### src/rtl/alu_pipe.sv
`default_nettype none
// ============================================================================
// alu_pipe : pipelined integer ALU with elastic valid/ready stages, flush and
//            occupancy count; results leave as {tag, result} on the CDB port.
// Rev 1.0
// ============================================================================
module alu_pipe #(
    parameter int DATA_W   = 32,
    parameter int TAG_W    = 4,
    parameter int OP_W     = 8,
    parameter int N_STAGES = 2,
    parameter int SAVE_INC = 2
) (
    input  logic                            clk,
    input  logic                            rst,
    input  logic                            flush,
    input  logic                            i_valid,
    input  logic [TAG_W-1:0]                i_tag,
    input  logic [OP_W-1:0]                 i_op,
    input  logic [DATA_W-1:0]               i_a1,
    input  logic [DATA_W-1:0]               i_a2,
    output logic                            i_ready,
    output logic                            o_valid,
    output logic [TAG_W+DATA_W-1:0]         o_cdb,
    output logic                            o_illegal,
    input  logic                            o_ready,
    output logic [$clog2(N_STAGES+1)-1:0]   occupancy
);

    localparam int HALF  = DATA_W / 2;
    localparam int SH_W  = $clog2(DATA_W);
    localparam int OCC_W = $clog2(N_STAGES + 1);

    localparam logic [OP_W-1:0] I_ADD   = OP_W'('h00);
    localparam logic [OP_W-1:0] I_ADDI  = OP_W'('h01);
    localparam logic [OP_W-1:0] I_SUB   = OP_W'('h02);
    localparam logic [OP_W-1:0] I_SUBI  = OP_W'('h03);
    localparam logic [OP_W-1:0] I_SL    = OP_W'('h04);
    localparam logic [OP_W-1:0] I_SRL   = OP_W'('h05);
    localparam logic [OP_W-1:0] I_SRA   = OP_W'('h06);
    localparam logic [OP_W-1:0] I_SAVE  = OP_W'('h07);
    localparam logic [OP_W-1:0] I_SETI2 = OP_W'('h08);
    localparam logic [OP_W-1:0] I_SETI1 = OP_W'('h09);
    localparam logic [OP_W-1:0] I_AND   = OP_W'('h0A);
    localparam logic [OP_W-1:0] I_OR    = OP_W'('h0B);
    localparam logic [OP_W-1:0] I_XOR   = OP_W'('h0C);
    localparam logic [OP_W-1:0] I_SLT   = OP_W'('h0D);

    logic [DATA_W-1:0]   dec_result;
    logic                dec_illegal;
    logic [SH_W-1:0]     sh;

    logic [N_STAGES-1:0] valid_q;
    logic [N_STAGES-1:0] valid_d;
    logic [N_STAGES-1:0] frees;
    logic [N_STAGES-1:0] src_valid;
    logic [TAG_W-1:0]    tag_q   [N_STAGES];
    logic [DATA_W-1:0]   res_q   [N_STAGES];
    logic                ill_q   [N_STAGES];
    logic [TAG_W-1:0]    src_tag [N_STAGES];
    logic [DATA_W-1:0]   src_res [N_STAGES];
    logic                src_ill [N_STAGES];
    logic [OCC_W-1:0]    occ_d;

    always_comb begin
        sh          = i_a2[SH_W-1:0];
        dec_result  = '0;
        dec_illegal = 1'b0;
        case (i_op)
            I_ADD, I_ADDI: dec_result = i_a1 + i_a2;
            I_SUB, I_SUBI: dec_result = i_a1 - i_a2;
            I_SL:          dec_result = i_a1 << sh;
            I_SRL:         dec_result = i_a1 >> sh;
            I_SRA:         dec_result = $unsigned($signed(i_a1) >>> sh);
            I_AND:         dec_result = i_a1 & i_a2;
            I_OR:          dec_result = i_a1 | i_a2;
            I_XOR:         dec_result = i_a1 ^ i_a2;
            I_SLT:         dec_result = {{(DATA_W-1){1'b0}}, ($signed(i_a1) < $signed(i_a2))};
            I_SAVE:        dec_result = i_a1 + DATA_W'(SAVE_INC);
            I_SETI2:       dec_result = {{HALF{1'b0}}, i_a2[HALF-1:0]};
            I_SETI1:       dec_result = {i_a2[HALF-1:0], i_a1[HALF-1:0]};
            default:       dec_illegal = 1'b1;
        endcase
    end

    // Ready chain: a stage frees if it is empty or everything downstream moves.
    always_comb begin
        logic f;
        frees = '0;
        f = !valid_q[N_STAGES-1] || o_ready;
        frees[N_STAGES-1] = f;
        for (int k = N_STAGES - 2; k >= 0; k--) begin
            f = !valid_q[k] || f;
            frees[k] = f;
        end
    end

    always_comb begin
        src_valid    = '0;
        src_valid[0] = i_valid;
        src_tag[0]   = i_tag;
        src_res[0]   = dec_result;
        src_ill[0]   = dec_illegal;
        for (int k = 1; k < N_STAGES; k++) begin
            src_valid[k] = valid_q[k-1];
            src_tag[k]   = tag_q[k-1];
            src_res[k]   = res_q[k-1];
            src_ill[k]   = ill_q[k-1];
        end
    end

    always_comb begin
        valid_d = flush ? '0 : ((frees & src_valid) | (~frees & valid_q));
        occ_d   = '0;
        for (int k = 0; k < N_STAGES; k++) begin
            occ_d = occ_d + OCC_W'(valid_d[k]);
        end
    end

    always_ff @(posedge clk or posedge rst) begin
        if (rst) begin
            valid_q   <= '0;
            occupancy <= '0;
            for (int k = 0; k < N_STAGES; k++) begin
                tag_q[k] <= '0;
                res_q[k] <= '0;
                ill_q[k] <= 1'b0;
            end
        end else begin
            valid_q   <= valid_d;
            occupancy <= occ_d;
            // Payload only moves with a valid source, so a stalled stage holds.
            for (int k = 0; k < N_STAGES; k++) begin
                if (frees[k] && src_valid[k]) begin
                    tag_q[k] <= src_tag[k];
                    res_q[k] <= src_res[k];
                    ill_q[k] <= src_ill[k];
                end
            end
        end
    end

    assign i_ready   = frees[0];
    assign o_valid   = valid_q[N_STAGES-1];
    assign o_cdb     = {tag_q[N_STAGES-1], res_q[N_STAGES-1]};
    assign o_illegal = ill_q[N_STAGES-1];

endmodule
`default_nettype wire

### config.mk
export PLATFORM = asap7
export DESIGN_NAME = alu_pipe
export DESIGN_NICKNAME = d
export VERILOG_FILES = /design/src/rtl/alu_pipe.sv
export SDC_FILE = /design/constraint.sdc
export NUM_CORES = 1
export LEC_CHECK = 0
export ABC_AREA = 1
export CAP_MARGIN = 20
export CORE_ASPECT_RATIO = 0.75
export CORE_MARGIN = 1
export CORE_UTILIZATION = 35
export CORNER = TC
export CTS_CLUSTER_SIZE = 25
export DETAILED_ROUTE_END_ITERATION = 10
export DONT_BUFFER_PORTS = 1
export PLACE_DENSITY = 0.62
export SLEW_MARGIN = 40
export SYNTH_ARGS = -nofsm -noshare
export SYNTH_HDL_FRONTEND = slang
export SYNTH_SLANG_ARGS = --single-unit
### constraint.sdc
# times in ps, capacitances in fF
create_clock -name clk -period 445 [get_ports clk]
set_input_delay 89 -clock clk [delete_from_list [all_inputs] [get_ports clk]]
set_output_delay 89 -clock clk [all_outputs]
set_load 0.5 [all_outputs]
# [Word-level counts from Yosys, hierarchy flattened]
# Cells that the tools add are included.
# Widths: inputs -> output; s select.
[classes] n_shift=3 n_mux=3 add_sub_neg=4 bitwise_logic=7 n_reduce_logical=10 n_eq_ne=13 n_lt_le_gt_ge=1
[ops] operator="$pmux 32 s12" count=1
[ops] operator="$eq 8x4->1 const B" count=6
[ops] operator="$add 32x2->32 const B" count=1
[ops] operator="$add 32x32->32" count=1
[ops] operator="$and 32x32->32" count=1
[ops] operator="$eq 8x3->1 const B" count=4
[ops] operator="$lt 32x32->1" count=1
[ops] operator="$or 32x32->32" count=1
[ops] operator="$shl 32x5->32" count=1
[ops] operator="$shr 32x5->32" count=1
[ops] operator="$sshr 32x5->32" count=1
[ops] operator="$sub 32x32->32" count=1
[ops] operator="$xor 32x32->32" count=1
[ops] operator="$eq 8x2->1 const B" count=2
[ops] operator="$reduce_or 14->1" count=1
[ops] operator="$eq 8x1->1 const B" count=1
[ops] operator="$logic_not 8->1" count=1
[ops] operator="$and 2x2->2" count=2
[ops] operator="$reduce_or 2->1" count=2
[ops] operator="$add 1x1->2" count=1
[ops] operator="$logic_and 1x1->1" count=2
[ops] operator="$logic_not 1->1" count=2
[ops] operator="$logic_or 1x1->1" count=2
[ops] operator="$mux 2" count=1
[ops] operator="3 further kinds" count=3
[totals] wordCells=49 regBits=78 out_inout_bits=41

# [Logic depth before layout (Yosys ltp)]
# Gate-level depths: netlist of run 1.
[logic_depth] depth_word=8 mapped_depth=16 ltp_nobuf=14

# [Worst setup path before layout of run 1]
# No wires, ideal clock.
[synth_path] kind="input port to flip-flop" startpoint="input i_a2[5]" endpoint="register res_q[52] (netlist name)" required_time_ps=421.7 t_arrival_ps=333.6 path_buffers=1 path_slack_ps=88.1 stages=13 cell_sequence="BUFx3 -> XOR2x2 -> NAND2x2 -> INVx2 -> NAND2x1 -> INVx1 -> NAND2x1 -> NOR2x1 -> OAI21x1 -> OAI21x1 -> XOR2x2 -> AOI21x1 -> AOI21x1"
[synth_via] elab_chain_cells=2 word_cells_on_any_way=3 classes_between="2 x add/sub; 1 x mux"
[synth_rtl] element="from (decl)" line="21" text="input logic [DATA_W-1:0] i_a2,"
[synth_rtl] element="$sub 32x32->32 or $add 32x32->32 (tied branches)" line="71, 70"
[synth_rtl] element="$pmux 32 s12 (*)" line="69" text="case (i_op)"
[synth_rtl] element="to (signal, indexed assignment)" line="136" text="res_q[k] <= src_res[k];"
[synth_rtl] element="to (decl)" line="58" text="logic [DATA_W-1:0] res_q [N_STAGES];"
# Every way passes the cells marked *; elsewhere a longest branch is shown, timed or not.
# A chain may end at the register's enable or synchronous reset.

# [Worst setup path after layout of run 1]
[layout_path] startpoint="input i_a2[2]" endpoint="register res_q[57] (netlist name)"
[layout_via] elab_chain_cells=2 word_cells_on_any_way=6 classes_between="2 x add/sub; 3 x shift; 1 x mux"
[layout_rtl] element="$sub 32x32->32 (tied with other cells)" line="71" text="I_SUB, I_SUBI: dec_result = i_a1 - i_a2;"
[layout_rtl] element="$pmux 32 s12 (*)" line="69"
# Marks and branches as above.

==> results of run 1 <==
## final timing paths
path	depth (start not counted)	from	to
worst max-delay path	11	i_a2[2]	res_q[57]
worst min-delay path	1	i_tag[3]	src_tag[3]
worst max register to register	9	valid_q[1]	res_q[48]
worst min register to register	2	o_cdb[3]	o_cdb[3]
max in group asynchronous	2	rst	res_q[52]
min in group asynchronous	1	rst	o_cdb[34]
## stage by stage
step / total power, W / std cells
final: 0.0008921 / 2652
after global routing: 0.0009208 / 2652
after detailed placement: 0.0007139 / 2635
after CTS: 0.0008805 / 2651
after global placement: 0.0007124 / 2635
after floorplan: 0.0007073 / 2541
## worst register-to-register path: cells and delay by family, from the launching register on
kind / cells / stage delay (ps)
and+or+nand+nor: 4 / 83
DFF: 1 / 73
buffers and inverters: 1 / 54
AOI/OAI and AO/OA: 4 / 143
## per-layer routing
| metal | vias up | routed length [µm] | global-route usage |
|---|---|---|---|
| M7 | - | 0 | 0 |
| M6 | 0 | 37 | 0.004303 |
| M5 | 14 | 218 | 0.01886 |
| M4 | 140 | 1868 | 0.08555 |
| M3 | 1924 | 3320 | 0.1841 |
| M2 | 11690 | 3231 | 0.2927 |
| M1 | 7902 | - | - |
## area by class of cell
class / instances / area (µm²) / area share
Multi-Input combinational cell: 1927 / 203.0 / 0.7707
Sequential cell: 78 / 29.57 / 0.1123
Inverter: 296 / 13.68 / 0.05193
Tap cell: 218 / 6.357 / 0.02414
Timing Repair Buffer: 39 / 4.695 / 0.01783
Tie cell: 78 / 3.412 / 0.01296
Clock buffer: 9 / 1.575 / 0.005979
Clock inverter: 7 / 1.094 / 0.004152
## where the power goes
part           total (W)  switching (W)  internal (W)
clock network   0.000169      0.0000911     0.0000779
logic           0.000521       0.000333      0.000187
registers       0.000202      0.0000123      0.000190
## cells in the final DEF (no fill, tap or decap), drive strengths merged, types with 2 or more instances in the layout
| master | instances |
|---|---|
| MAJ | 4 |
| AO221 | 4 |
| XOR2 | 33 |
| AOI221 | 4 |
| XNOR2 | 24 |
| AND3 | 58 |
| AOI211 | 9 |
| AO21 | 217 |
| BUF | 48 |
| AND4 | 5 |
| NAND2 | 339 |
| AOI21 | 288 |
| AO22 | 2 |
| CKINVDC | 2 |
| NOR2 | 300 |
| INV | 301 |
| AO32 | 5 |
| OAI22 | 6 |
| OA21 | 72 |
| AOI22 | 19 |
| OA211 | 6 |
| OAI21 | 234 |
| NAND3 | 50 |
| DFFASRHQN | 78 |
| AND2 | 173 |
| TIEHI | 78 |
| NOR3 | 35 |
| OR2 | 14 |
| OR3 | 23 |
## sequential cells by signal, indices dropped and copies added (netlist names)
name / flops
o_cdb: 36
res_q: 32
src_tag: 4
occupancy: 2
valid_q: 2
ill_q: 1
o_illegal: 1
## kinds of logic after synthesis
family	share of synthesized area
compound gates	0.3654
xor+xnor	0.03507
fa+ha+maj	0.002792
buf+inv	0.1092
flops	0.1133
other cells	0.0001675
simple gates	0.3741
==> metrics, run 1 <==
skew final=4.838 ps; total CTS buffers=9; # Max-Cap Violations=0; cell count after synthesis=2464; CP delay by family, top=compound AO/OA/AOI/OAI gates; Starting Density=0.3530; postcts setup bufs=0; period utilisation layout=0.8823; routed wire length=8676 µm; filler cell count=3834; final setup vio count=0; # DRC=0; Fmax achieved=2547 MHz; most common cell in the synthesized netlist=NAND2x1; Syn. warnings=1; Root Buffer=BUFx8; CP Buf/Inv Count=2; FF-to-FF setup slack=72 ps; row count=87; Slew Limit Headroom=0.3333; leading area contributor after synthesis=AOI21x1; CTS tree=built; number of global-route vias before repair=17700; layout cell share with drive strength beyond 1=0.1956; Worst Path Required=483 ps; Slew Limit Fails=0; Core ar.=739.5 µm²; hold_buf cts=0; register area share after synthesis=0.1133; Post-Syn Area per Cell=0.1060 µm²; Slew @ Worst Pin=213.3 ps; Max Root-Sink Buffers=2; Place WS=35.06 ps; PwrDens=3387 nW/µm²; placement-stage cell area=260.2 µm²; Primary FF master, synth=DFFASRHQNx1; worst hold slack=37.54 ps; status=complete, no violations; GR Util All Layers=0.1173; static leakage=195.2 nW; mapped cell area=261.1 µm²; DR vias/cell=8.172; hold crit path type=in2reg; Fin. Hold Viols=0; post-layout util=0.3561; Clock Latency Late Sink=57 ps; Setup crit start kind=input pin; Crit. End Element=flop; first drt pass iteration count=6; hpwl dp=7372 µm; NumNets Final=2511; die height=25.65 µm; WL/cell=3.271 µm; synth unique cells=50; flops & latches, synth=78; ranking of synthesized cells by area=AOI21x1 (13%), DFFASRHQNx1 (11%), NAND2x1 (10%); critical path peak fanout=77; critical path's largest stage delay=38 ps; final setup margin=52.37 ps; Post-synth top cells=NAND2x1 (312), AOI21x1 (288), NOR2x1 (274); total grt overflow=0; P&R area growth vs syn=0.8656%; DRT iter0 DRCs=435; routed vias=21670; n_diodes=0; IO Count=122; PortBufs=0; clk slew on worst S/H paths=17 ps; slowest stage cell, crit path=OA21x2; minimum clock period=392.6 ps; unrepaired setup endpoints after global routing=false; DIE WIDTH=33.54 µm; crit path cell chain=INVx2 > BUFx6f > OA21x2 > NOR2x1 > AOI21x1 > AOI21x1 > NAND2x1 > NOR2x1 > NAND2x1 > NOR2x1 > AOI21x1; Async SR Flop Fraction=1.000; RePlAce Congestion=0.6830; post-route antenna net violation count=0; setup TNS=0 ps; pin count of the biggest net entering global routing=79; H-tree depth=3; CP Data Arrival Time=430 ps; area share of the largest cell type after synthesis=0.1287; die area=860.3 µm²; post-route cell area=263.3 µm²; Peak supply drop=0.002274 V; clk sink count=78; critical setup path kind=in2reg; Post-CTS Resized=0; first-pass GRT wire length=12000 µm
(Power assumes the default switching activity.)
==> run 2: changes to the inputs <==
--- a/config.mk
+++ b/config.mk
@@ -14,6 +14,7 @@
 export CTS_CLUSTER_SIZE = 25
 export DETAILED_ROUTE_END_ITERATION = 10
 export DONT_BUFFER_PORTS = 1
+export GPL_TIMING_DRIVEN = 0
 export PLACE_DENSITY = 0.62
 export SLEW_MARGIN = 40
 export SYNTH_ARGS = -nofsm -noshare
==> run 2 against run 1 <==
First-iteration DRC count grew 2.8%. Clock skew shrank 1.4 ps. Sequential power is essentially flat. Global-route usage grew 1.0 points. Sequential share of layout area shrank 0.43 points.
==> metrics, run 2 (same netlist as run 1, synthesis figures left out) <==
status=complete, no violations; total net switching power=0.0004776 W; part of the power in registers=0.207; final setup vio count=0; Largest register FFs=36; sw frac=0.4912; Fin. Hold Viols=0; DIE WIDTH=33.54 µm; first-pass GRT wire length=12900 µm; Post-CTS Resized=0; M3 WL=3650 µm; Clock Latency Late Sink=56 ps; die area=860.3 µm²; clk slew on worst S/H paths=17 ps; total grt overflow=0; pin count of the biggest net entering global routing=37; DR vias/cell=8.286; Core ar.=739.5 µm²; Starting Density=0.3530; worst hold slack=21.89 ps; routed wire length=9416 µm; number of global-route vias before repair=18650; row count=87; DRT iter0 DRCs=447; Root Buffer=BUFx8; Fmax achieved=2485 MHz; P&R area growth vs syn=4.903%; hpwl dp=8188 µm; PwrDens=3550 nW/µm²; # DRC=0; IO Count=122; skew final=3.411 ps; H-tree depth=3; clock share of power=0.179; die height=25.65 µm; placement-stage cell area=271.4 µm²; Peak supply drop=0.002250 V; most frequent cells in the layout=NAND2x1 (312), AOI21x1 (288), NOR2x1 (274); Slew Limit Fails=0; minimum clock period=402.4 ps; FF-to-FF setup slack=51 ps; critical setup path kind=in2reg; routed vias=23010; clk sink count=78; NumNets Final=2636; total CTS buffers=9; first drt pass iteration count=4; post-route antenna net violation count=0; filler cell count=3925; top sig layer=M6; Crit. End Element=flop; unrepaired setup endpoints after global routing=false; RePlAce Congestion=0.6823; WL M2=3443 µm; FF-to-FF path depth=9; Setup crit start kind=input pin; CP Data Arrival Time=438 ps; hold crit path type=in2async; CTS tree=built; Place WS=-16.55 ps; WL/cell=3.391 µm; period utilisation layout=0.9042; critical path peak fanout=10; # Max-Cap Violations=0; post-layout util=0.3704; layout cell share with drive strength beyond 1=0.2341; M4 WL=2139 µm; Slew @ Worst Pin=103.0 ps; n_diodes=0; hold_buf cts=0; P_int=0.0004946 W; Slew Limit Headroom=0.6780; Max Root-Sink Buffers=2; static leakage=206.6 nW; PortBufs=0; final setup margin=42.61 ps; GR Util All Layers=0.1275; post-route cell area=273.9 µm²; postcts setup bufs=0; setup TNS=0 ps; Combinational Power Share=0.615; Worst Path Required=481 ps; commonest non-fill, non-tap cell in the layout=NAND2x1
[run 2: area by class of cell]
class,count,area [µm²],area share
Multi-Input combinational cell,1927,203.0,0.7410
Tap cell,218,6.357,0.02321
Clock inverter,5,0.4957,0.001810
Timing Repair Buffer,2,0.5832,0.002129
Inverter,296,13.69,0.04999
Clock buffer,11,1.954,0.007133
Sequential cell,78,29.57,0.1080
Buffer,162,14.87,0.05430
Tie cell,78,3.412,0.01246
[run 2: worst max-delay path, stage by stage]
cell and delay [ps]:
NOR2x2 15, AND2x2 28, AND3x1 56, NAND2x1 54
INVx1 61, BUFx4f 44, OAI21x1 18, NAND2x1 17
NOR2x1 22, AOI21x1 17
[run 2: per-stage QoR]
step	cells	total power (W)
2_1_floorplan	2541	0.0007073
3_3_place_gp	2759	0.0007902
3_5_place_dp	2761	0.0007937
4_1_cts	2777	0.0009670
5_1_grt	2777	0.001004
6_report	2777	0.0009724
[run 2: worst paths after layout]
kind,from,endpoint
max,i_op[6],res_q[46]
min reg2reg,o_cdb[5],o_cdb[5]
max in group asynchronous,rst,res_q[33]
max reg2reg,valid_q[1],res_q[41]
min in group clk,i_tag[3],src_tag[3]
min,rst,src_tag[1]
[run 2: power by group through the flow]
| stage | sequential [W] | combinational, W | clock, W |
|---|---|---|---|
| floorplan | 0.000204 | 0.000503 | 0 |
| global placement | 0.000205 | 0.000585 | 0 |
| detailed placement | 0.000205 | 0.000589 | 0 |
| CTS | 0.000201 | 0.000590 | 0.000176 |
| global route | 0.000202 | 0.000618 | 0.000183 |
| finish | 0.000201 | 0.000598 | 0.000174 |
[run 2: per-layer routing]
metal | up-vias | track usage
M7 | - | 0
M6 | 0 | 0.002407
M5 | 14 | 0.01389
M4 | 159 | 0.09784
M3 | 2220 | 0.2028
M2 | 12470 | 0.3176
M1 | 8151 | -
